==> src/rtl/fft_twiddle_gen.sv <==
`timescale 1ns/1ps
// Twiddle-factor source for one stage of a radix-2 DIF SDF pipeline FFT.
// Quarter-wave cosine ROM plus symmetry; 2-cycle latency matches the butterfly output.
module fft_twiddle_gen #(
  parameter int N            = 256,
  parameter int SIZE         = 8,
  parameter int STAGE        = 2,
  parameter int bit_width_tw = 14
) (
  input  logic                    clk,
  input  logic                    rst,
  input  logic                    start,
  input  logic                    in_valid,
  input  logic                    inv,
  output logic [bit_width_tw-1:0] cos_data,
  output logic [bit_width_tw-1:0] sin_data,
  output logic [SIZE-2:0]         tw_idx,
  output logic                    out_valid,
  output logic                    frame_done
);

  localparam int W     = bit_width_tw;
  localparam int AW    = SIZE - 1;
  localparam int Q     = N / 4;
  localparam int ROM_N = Q + 1;
  localparam int L     = N >> (STAGE - 1);

  localparam logic [SIZE-1:0] L_MASK = SIZE'(L - 1);
  localparam logic [SIZE-1:0] HALF_L = SIZE'(L / 2);
  localparam logic [SIZE-1:0] LAST   = SIZE'(N - 1);
  localparam logic [AW-1:0]   QA     = AW'(Q);
  // N/2 does not fit in AW bits; it wraps to 0, which still yields N/2-e modulo 2^AW.
  localparam logic [AW-1:0]   HALF_N = AW'(N / 2);

  if (STAGE < 1 || STAGE > SIZE || N != (1 << SIZE) || N < 8) begin : g_badParams
    $error("fft_twiddle_gen: illegal N/SIZE/STAGE combination");
  end

  function automatic logic [ROM_N*W-1:0] buildRom();
    logic [ROM_N*W-1:0] v;
    real x;
    int  k;
    v = '0;
    for (int i = 0; i < ROM_N; i++) begin
      x = (2.0 ** (W - 2)) * $cos(2.0 * 3.14159265358979323846 * i / N);
      k = (x >= 0.0) ? $rtoi(x + 0.5) : -$rtoi(0.5 - x);
      v[i*W +: W] = W'(k);
    end
    return v;
  endfunction

  localparam logic [ROM_N*W-1:0] ROM_FLAT = buildRom();

  logic [W-1:0] w_rom [ROM_N];
  for (genvar g = 0; g < ROM_N; g++) begin : g_rom
    assign w_rom[g] = ROM_FLAT[g*W +: W];
  end

  logic [SIZE-1:0] r_cnt;
  logic            r_invQ;
  logic [SIZE-1:0] w_cntUse;
  logic [SIZE-1:0] w_p;
  logic            w_first;
  logic            w_effInv;
  logic [AW-1:0]   w_e;
  logic [AW-1:0]   w_cosAddr;
  logic [AW-1:0]   w_sinAddr;
  logic            w_cosNeg;

  logic            r_valid1;
  logic            r_last1;
  logic            r_cosNeg1;
  logic            r_sinNeg1;
  logic [AW-1:0]   r_e1;
  logic [AW-1:0]   r_cosAddr1;
  logic [AW-1:0]   r_sinAddr1;
  logic [W-1:0]    w_cosRom;
  logic [W-1:0]    w_sinRom;

  // A sample is a frame's first either through start or by the counter sitting at 0.
  always_comb begin
    w_cntUse  = start ? '0 : r_cnt;
    w_first   = (w_cntUse == '0);
    w_effInv  = w_first ? inv : r_invQ;
    w_p       = w_cntUse & L_MASK;
    w_e       = '0;
    if (w_p >= HALF_L) begin
      w_e = AW'((w_p - HALF_L) << (STAGE - 1));
    end
    w_cosNeg  = 1'b0;
    w_cosAddr = w_e;
    w_sinAddr = QA - w_e;
    if (w_e > QA) begin
      w_cosNeg  = 1'b1;
      w_cosAddr = HALF_N - w_e;
      w_sinAddr = w_e - QA;
    end
  end

  always_ff @(posedge clk or posedge rst) begin
    if (rst) begin
      r_cnt  <= '0;
      r_invQ <= 1'b0;
    end else if (in_valid) begin
      r_cnt <= w_cntUse + 1'b1;
      if (w_first) begin
        r_invQ <= inv;
      end
    end
  end

  always_ff @(posedge clk or posedge rst) begin
    if (rst) begin
      r_valid1   <= 1'b0;
      r_last1    <= 1'b0;
      r_cosNeg1  <= 1'b0;
      r_sinNeg1  <= 1'b0;
      r_e1       <= '0;
      r_cosAddr1 <= '0;
      r_sinAddr1 <= '0;
    end else begin
      r_valid1 <= in_valid;
      if (in_valid) begin
        r_last1    <= (w_cntUse == LAST);
        r_cosNeg1  <= w_cosNeg;
        r_sinNeg1  <= ~w_effInv;
        r_e1       <= w_e;
        r_cosAddr1 <= w_cosAddr;
        r_sinAddr1 <= w_sinAddr;
      end
    end
  end

  assign w_cosRom = w_rom[r_cosAddr1];
  assign w_sinRom = w_rom[r_sinAddr1];

  // Data outputs only move on valid samples so they hold through bubbles.
  always_ff @(posedge clk or posedge rst) begin
    if (rst) begin
      cos_data   <= '0;
      sin_data   <= '0;
      tw_idx     <= '0;
      out_valid  <= 1'b0;
      frame_done <= 1'b0;
    end else begin
      out_valid  <= r_valid1;
      frame_done <= r_valid1 & r_last1;
      if (r_valid1) begin
        tw_idx   <= r_e1;
        cos_data <= r_cosNeg1 ? -w_cosRom : w_cosRom;
        sin_data <= r_sinNeg1 ? -w_sinRom : w_sinRom;
      end
    end
  end

endmodule
==> config.mk <==
export PLATFORM = asap7
export DESIGN_NAME = fft_twiddle_gen
export DESIGN_NICKNAME = d
export VERILOG_FILES = /design/src/rtl/fft_twiddle_gen.sv
export SDC_FILE = /design/constraint.sdc
export NUM_CORES = 1
export LEC_CHECK = 0
export ABC_AREA = 1
export BUFFER_PORTS_ARGS = -buffer_cell BUFx2_ASAP7_75t_R
export CAP_MARGIN = 20
export CELL_PAD_IN_SITES_DETAIL_PLACEMENT = 1
export CELL_PAD_IN_SITES_GLOBAL_PLACEMENT = 1
export CORE_UTILIZATION = 40
export CORNER = WC
export DETAILED_ROUTE_END_ITERATION = 10
export PLACE_DENSITY_LB_ADDON = 0.1
export SLEW_MARGIN = 20
export SYNTH_ARGS = -nofsm -noshare
export SYNTH_HDL_FRONTEND = slang
export SYNTH_SLANG_ARGS = --single-unit
==> constraint.sdc <==
# times in ps, capacitances in fF
create_clock -name clk -period 540 [get_ports clk]
set_input_delay 27 -clock clk [delete_from_list [all_inputs] [get_ports clk]]
set_output_delay 27 -clock clk [all_outputs]
set_load 10 [all_outputs]
Word level (Yosys, flattened, before mapping)
Memories as Yosys holds them, arrays and structs flattened.
Index checks and enable logic that the tools add are counted.

operators by class
  add/sub/neg operators = 7
  magnitude comparators = 4
  equal/unequal tests = 1
  mux-type cells = 12
  bitwise logic cells = 4
  reductions and logical operators = 1

operators by type and width
  kind                   count
  $mux W14               6
  $neg A14 Y14           2
  $mux W7                3
  $ge A8 B8 Y1 const B   2
  $not A7 Y8             2
  $add A8 B1 Y8 const B  1
  $eq A8 B8 Y1 const B   1
  $logic_not A8 Y1       1
  $mux W8                1
  $ge A7 B7 Y1 const B   1
  $gt A7 B7 Y1 const B   1
  $sub A1 B7 Y7 const A  1
  $sub A7 B7 Y7 const A  1
  $sub A7 B7 Y7 const B  1
  $sub A6 B1 Y6 const B  1
  $mux W1                2
  $and A1 B1 Y1          1
  $not A1 Y1             1

storage, ports and cells
  flip-flop bits (word level) = 71
  bits in read-only memories = 3584
  output and inout port bits = 37
  word-level logic and storage cells = 45
  memories = 2

memories
  name              depth  bits a word  read ports  clocked after Yosys merged registers in  write ports  line  RTL
  (name not given)  128    14           1           0                                        0            135   assign w_sinRom = w_rom[r_sinAddr1];
  (name not given)  128    14           1           0                                        0            134   assign w_cosRom = w_rom[r_cosAddr1];

Longest topological paths before layout
Gate-level depths: netlist of run 1.

  word-level depth = 6
  depth in mapped cells = 11
  gate-level depth less buffers = 10

Worst setup path before layout of run 1
No wires, ideal clock.

  path type = register to register
  from = register r_cosAddr1[2]
  to = register cos_data[3]
  library setup time = 37.4 ps
  arrival time = 437.9 ps
  setup slack = 64.7 ps
  cell stages (with the launch flop) = 10
  path through = DFFASRHQNx1 > BUFx12f > OAI21x1 > INVx2 > NAND2x1 > AOI22x1 > AOI21x1 > OA21x2 > OAI21x1 > NAND2x2

between the ends
  cells in the longest elaborated chain, start to end = 6

RTL lines
  item                                             line  RTL
  start, declared                                  75    logic [AW-1:0] r_cosAddr1;
  start signal, assigned                           128   r_cosAddr1 <= w_cosAddr;
  $not A7 Y8 (implied by the code) (*)             134
  $mem_v2 Z128 W14 (*)                             --
  $mux W14 (implied by the code) (*) (2 in a row)  134
  $neg A14 Y14                                     150   cos_data <= r_cosNeg1 ? -w_cosRom : w_cosRom;
  $mux W14 (*)                                     150
  end signal, assigned                             150
  end, declared                                    15    output logic [bit_width_tw-1:0] cos_data,

Mark *: on every way between the ends. The rest lies on a longest branch, timed or not. The select of a mux whose other input is x is not followed.
A chain may end at the register's enable or synchronous reset.

==> results.md, run 1 <==
* Slew margin rel. at 0.333
* Drt initial violations at between 150 and 200
* Largest net degree at the start of global routing at 52
* Global placer's final weighted congestion at between 0.5 and 0.6
* Slowest CP cell: DFFASRHQNx1
* Flops & latches, synth at 65
* Port bufs at 40
* Post-Route WL at around 1500 µm
* M4 Resource Use GR at 0.0140
* Worst VDD drop at 1090 µV
* Crit-path most repeated cell: NOR2x1
* Die area at 237 µm²
* Worst hold slack at around 7.5 ps
* CTS buffer count at 9
* PwrDens at roughly 2600 nW/µm²
* ANT nets after route at 0
* Final Core Density at 0.460
* Fin. max-slew vios at 0
* Longest Clk Path Bufs at 2
* Area Overhead vs Synth at 13.1%
* Setup crit end kind: flop
* Synthesized instance count at roughly 560
* Starting Density at 0.407
* Most instantiated cells after synthesis: 76 x INVx1, 69 x NOR2x1, 65 x DFFASRHQNx1
* Final critical-path share of the clock period at 0.948
* Final Hold Viols at 0
* DIE WIDTH at 15.4 µm
* Worst Setup Start Kind: flop
* DRC Markers at 0
* Clock Skews at between 5 and 6 ps
* MaxCap Viol Count at 0
* Vias in the first global route at around 5,000
* CP cell instances: BUFx6f, NAND2x2, NOR2x1, NAND2x1, NOR2x1, NOR2x1, INVx2, XOR2x2, AO21x1
* Commonest register cell after synthesis: DFFASRHQNx1
* Pre-CTS WS at between 15 and 20 ps
* Seq/Total Area, Yosys at 0.343
* Clock transition at the registers of the reported paths at ~31 ps
* GRT Total Usage at 0.0777
* Class of the worst hold path: in -> reg
* Setup repair after global routing missed its margin: false
* Vias post-DR at roughly 5,000
* TritonCTS clock tree: built
* Largest area contributor in the synthesized netlist: DFFASRHQNx1
* # diodes at 0
* Largest cells by area after synthesis: DFFASRHQNx1 34%, NOR2x1 8.4%, OAI21x1 7.5%
* Crit path DAT at 574 ps
* Final HPWL DP at roughly 1200 µm
* Slowest Stage Delay on Critical Path at approximately 120 ps
* PnR worst setup slack at between 20 and 30 ps
* Syn avg cell area at around 0.13 µm²
* H-tree levels at 3
* Critical path class: reg -> reg
* Final #Nets at between 600 and 700
* DRT Pass-1 Iters at 4
* Grt ovf at 0
* Resized cells post-CTS at 0
* Setup_tns at 0 ps
* Cell area after synthesis at 71.8 µm²
* Top Ports at 42
* Synth top area share at 0.343
* CORE AREA at about 180 µm²
* Share of layout cells above drive strength 1 at 0.240
* CTS sink cnt at 65
* Minimum clock period at between 500 and 600 ps
* Row count at just under 50
* Largest fanout on the critical path at 22
* Leak Pwr at slightly below 1000 nW
* Most frequent cell after synthesis: INVx1
* Delay-heaviest family, CP: simple AND/OR/NAND/NOR gates
* Global route hottest layer: M2
* Worst slew pin tran at 213 ps
* Synth warnings at 1
* Worst skew pair latency at just over 90 ps
* Die Span Y at 15.4 µm
* Post-synth cell types at 37
* First-pass GRT wire length at 2440 µm
* Asr flop ratio synth at 1.00
* CP required at around 600 ps
* Via density at around 6.5
* Status: completed
* Drt wl/cell at approximately 1.9 µm
* Fillers at 1,240
* GRT M2 Usage at 0.186
* Final setup violation count at 0
* Fmax at between 1500 and 2000 MHz
* CTS root buf: BUFx4
* Bufs and invs on worst path at 2
* GR M3 Demand/Resource at 0.158
area by class of cell:
| type | instances | area (µm²) | share of cell area |
|---|---|---|---|
| Tie cell | 66 | 2.89 | 0.0355 |
| Sequential cell | 65 | 24.6 | 0.303 |
| Clock buffer | 15 | 1.79 | 0.0221 |
| Clock inverter | 1 | 0.0729 | 0.000898 |
| Multi-Input combinational cell | 371 | 39.3 | 0.484 |
| Timing Repair Buffer | 71 | 5.69 | 0.0700 |
| Inverter | 85 | 3.94 | 0.0485 |
| Tap cell | 98 | 2.86 | 0.0352 |
cells by family (layout without fill, tap and decap cells):
| logic type | after synthesis | in the layout | synth area share |
|---|---|---|---|
| xor+xnor | 16 | 16 | 0.0359 |
| simple gates | 166 | 166 | 0.219 |
| flops | 65 | 65 | 0.343 |
| buf+inv | 124 | 172 | 0.108 |
| other cells | 2 | 66 | 0.00122 |
| compound gates | 189 | 189 | 0.293 |
registers in the layout, summed over array words and instances (netlist names):
name / count
cos_data: 14
sin_data: 14
r_cnt: 8
r_e1: 6
tw_idx: 6
r_cosAddr1: 5
r_sinAddr1: 5
frame_done: 1
out_valid: 1
r_cosNeg1: 1
r_invQ: 1
r_last1: 1
r_sinNeg1: 1
r_valid1: 1
where the power goes:
part	leakage [nW]	internal [mW]	total (mW)	switching, mW
Sequential	128	0.0742	0.0776	0.00323
Clock	31.9	0.0473	0.0867	0.0393
Combinational	809	0.0134	0.0458	0.0315
Total	968	0.135	0.210	0.0741
metal layers:
layer / wire (µm) / vias up
M7: 0 / -
M6: 0 / 0
M5: 26 / 0
M4: 62 / 26
M3: 743 / 155
M2: 650 / 2860
M1: - / 1981
worst paths after layout:
check	from	to	cells after the start	slack, ps
min in group asynchronous	rst	sin_data[6]$_DFFE_PP0P_	5	29
min reg2reg	cos_data[10]$_DFFE_PP0P_	cos_data[10]$_DFFE_PP0P_	1	81
max	r_e1[1]$_DFFE_PP0P_	cos_data[5]$_DFFE_PP0P_	9	28
max in group asynchronous	rst	r_cnt[1]$_DFFE_PP0P_	7	373
max reg2reg	r_e1[1]$_DFFE_PP0P_	cos_data[5]$_DFFE_PP0P_	9	28
min	start	r_cnt[7]$_DFFE_PP0P_	3	7
through the flow:
stage          cell area, µm²  cells  power [mW]
2_1_floorplan            74.6    626       0.117
3_3_place_gp             78.4    748       0.124
3_5_place_dp             78.4    748       0.124
4_1_cts                  80.5    767       0.211
5_1_grt                  81.2    772       0.218
6_report                 81.2    772       0.210
worst reg2reg max path, stage by stage, from the launching register on:
cell,delay [ps]
DFFASRHQNx1,117
BUFx6f,61
NAND2x2,45
NOR2x1,37
NAND2x1,43
NOR2x1,31
NOR2x1,38
INVx2,31
XOR2x2,56
AO21x1,26
timing repair:
item | 4_1_cts | 5_1_grt
endpoints found under the hold margin | 22 | 14
endpoints found under the setup margin | 0 | 2
hold buffers | 3 | 2
setup buffers | 0 | 1
cell usage in the layout (no fill, tap or decap), drive strengths merged, types with 11 or more instances in the layout:
cell	n
AOI21	35
AO21	50
OA21	21
TIEHI	65
DFFASRHQN	65
OAI21	46
OAI22	11
BUF	86
XOR2	14
AND2	13
NAND2	47
AND3	12
NOR2	73
INV	86
Power figures use the tool's default switching activity.
==> run 2: changes to the inputs <==
--- a/config.mk
+++ b/config.mk
@@ -10,10 +10,10 @@
 export CAP_MARGIN = 20
 export CELL_PAD_IN_SITES_DETAIL_PLACEMENT = 1
 export CELL_PAD_IN_SITES_GLOBAL_PLACEMENT = 1
-export CORE_UTILIZATION = 40
+export CORE_UTILIZATION = 45
 export CORNER = WC
 export DETAILED_ROUTE_END_ITERATION = 10
-export PLACE_DENSITY_LB_ADDON = 0.1
+export PLACE_DENSITY_LB_ADDON = 0.05
 export SLEW_MARGIN = 20
 export SYNTH_ARGS = -nofsm -noshare
 export SYNTH_HDL_FRONTEND = slang
==> run 2 against run 1 <==
Against the previous run: core utilization up 5.9 points; die area is 9.7% lower; critical path type unchanged; highest routed layer unchanged; sequential share of layout area is essentially flat; final cell count decreased by 0.91%; clock skew rose by 0.47 ps; power up 3.0%; critical path depth did not move; non-clock buffer count down 1; via count shrank 0.16%.
==> results.md, run 2 (synthesis gave the netlist of run 1 again) <==
* Setup repair after global routing missed its margin: false
* Reg-to-reg setup timing slack at approximately 23 ps
* CORE AREA at about 160 µm²
* Vias in the first global route at 4,845
* Critical Path Start: r_e1[1]$_DFFE_PP0P_
* Starting Density at 0.460
* Crit path DAT at slightly below 600 ps
* Drt initial violations at 95
* Minimum clock period at 517 ps
* Final Core Density at 0.519
* Final HPWL DP at ~1100 µm
* Die Span Y at roughly 15 µm
* Setup crit end kind: flop
* Die area at about 210 µm²
* ANT nets after route at 0
* Largest net degree at the start of global routing at between 50 and 60
* H-tree levels at 3
* Status: completed
* Global placer's final weighted congestion at between 0.5 and 0.6
* Worst slew pin tran at 167 ps
* Setup_tns at 0 ps
* Worst Setup Start Kind: flop
* Top Ports at 42
* CP required at 603 ps
* PwrDens at about 2700 nW/µm²
* Top flop regs: cos_data (14), sin_data (14), r_cnt (8)
* Vias post-DR at 5,014
* Final critical-path share of the clock period at 0.957
* R2r endpoint: cos_data[5]$_DFFE_PP0P_
* Row count at 46
* DIE WIDTH at ~15 µm
* Share of layout cells above drive strength 1 at 0.239
* Largest fanout on the critical path at 22
* CTS sink cnt at 65
* Worst reg2reg path depth at 9
* TritonCTS clock tree: built
* Final setup violation count at 0
* Leak Pwr at roughly 970 nW
* # diodes at 0
* Longest Clk Path Bufs at 2
* CTS buffer count at 9
* Most common cell after layout, fill and taps aside: INVx1
* Via density at 6.55
* Grt ovf at 0
* Final Hold Viols at 0
* Slew margin rel. at 0.477
* Critical path class: reg -> reg
* CTS root buf: BUFx4
* RR Startpoint: r_e1[1]$_DFFE_PP0P_
* End of the critical path: cos_data[5]$_DFFE_PP0P_
* Post-Route WL at about 1400 µm
* Post CTS Setup Buffer Count at 0
* Fmax at around 1900 MHz
* GRT Total Usage at 0.0859
* MaxCap Viol Count at 0
* Commonest cells after routing, fill and taps aside: 74 x INVx1, 69 x NOR2x1, 65 x DFFASRHQNx1, 65 x TIEHIx1, 64 x BUFx2
* Drt wl/cell at between 1.5 and 2 µm
* Area Overhead vs Synth at 13.0%
* Clock transition at the registers of the reported paths at approximately 33 ps
* Worst skew pair latency at 92 ps
* Port bufs at 40
* Class of the worst hold path: in -> reg
* First-pass GRT wire length at 2370 µm
* Final #Nets at roughly 670
* Fillers at about 1,100
* Total power at between 200 and 250 µW
* DRT Pass-1 Iters at 3
* DRC Markers at 0
* Worst VDD drop at 1090 µV
* Clock Skews at about 5.8 ps
* Fin. max-slew vios at 0
run 2: cell count changes in the layout (fill, tap and decap cells not counted), sizes merged:
cell  delta
INV      -1
run 2: critical path: stages, from the launching register on:
cell and delay (ps):
DFFASRHQNx1 117, BUFx6f 61, NAND2x2 42, NOR2x1 37, NAND2x1 47, NOR2x1 36
NOR2x1 31, INVx2 29, XOR2x2 55, AO21x1 26
run 2: power by group:
part,switching [mW],leakage [nW],total [mW],internal (mW)
sequential,0.00321,128,0.0776,0.0742
clock,0.0388,36.1,0.0927,0.0540
combinational,0.0316,804,0.0460,0.0136
total,0.0736,968,0.216,0.142
run 2: what timing repair did:
item / CTS / global route
gates resized for setup: 0 / 1
setup endpoints to repair: 0 / 2
hold buffers: 4 / 2
endpoints found under the hold margin: 54 / 11
run 2: final cells by class:
class | count | area (µm²) | area share
Clock buffer | 16 | 2.03 | 0.0250
Inverter | 85 | 3.94 | 0.0485
Multi-Input combinational cell | 371 | 39.3 | 0.485
Sequential cell | 65 | 24.6 | 0.304
Tap cell | 92 | 2.68 | 0.0331
Tie cell | 66 | 2.89 | 0.0356
Timing Repair Buffer | 70 | 5.63 | 0.0694
run 2: worst min-delay path by stage:
stage | startpoint | to | slack (ps) | cells past startpoint
after floorplan | in_valid | r_valid1$_DFF_PP0_ | 8 | 0
after global placement | in_valid | r_valid1$_DFF_PP0_ | 69 | 1
after detailed placement | in_valid | r_valid1$_DFF_PP0_ | 69 | 1
after CTS | start | r_last1$_DFFE_PP0P_ | 0.9 | 3
after global routing | start | r_last1$_DFFE_PP0P_ | 1 | 3
final | start | r_last1$_DFFE_PP0P_ | 4 | 3
run 2: routing by layer:
metal	vias to the layer above	track usage	wire length (µm)
M1	1980	-	-
M2	2849	0.204	622
M3	158	0.171	696
M4	27	0.0192	82
M5	0	0.0260	30
M6	0	0	0
M7	-	0	0
run 2: stage by stage:
step | instances | worst slack [ps] | hold slack (ps) | cell area (µm²)
6_report | 765 | 23.4 | 4.42 | 81.1
5_1_grt | 765 | 5.44 | 1.42 | 81.1
4_1_cts | 761 | 9.67 | 0.926 | 80.4
3_5_place_dp | 741 | 12.5 | 69.4 | 78.1
3_3_place_gp | 741 | 23.0 | 68.8 | 78.1
2_1_floorplan | 626 | 64.7 | 8.14 | 74.6
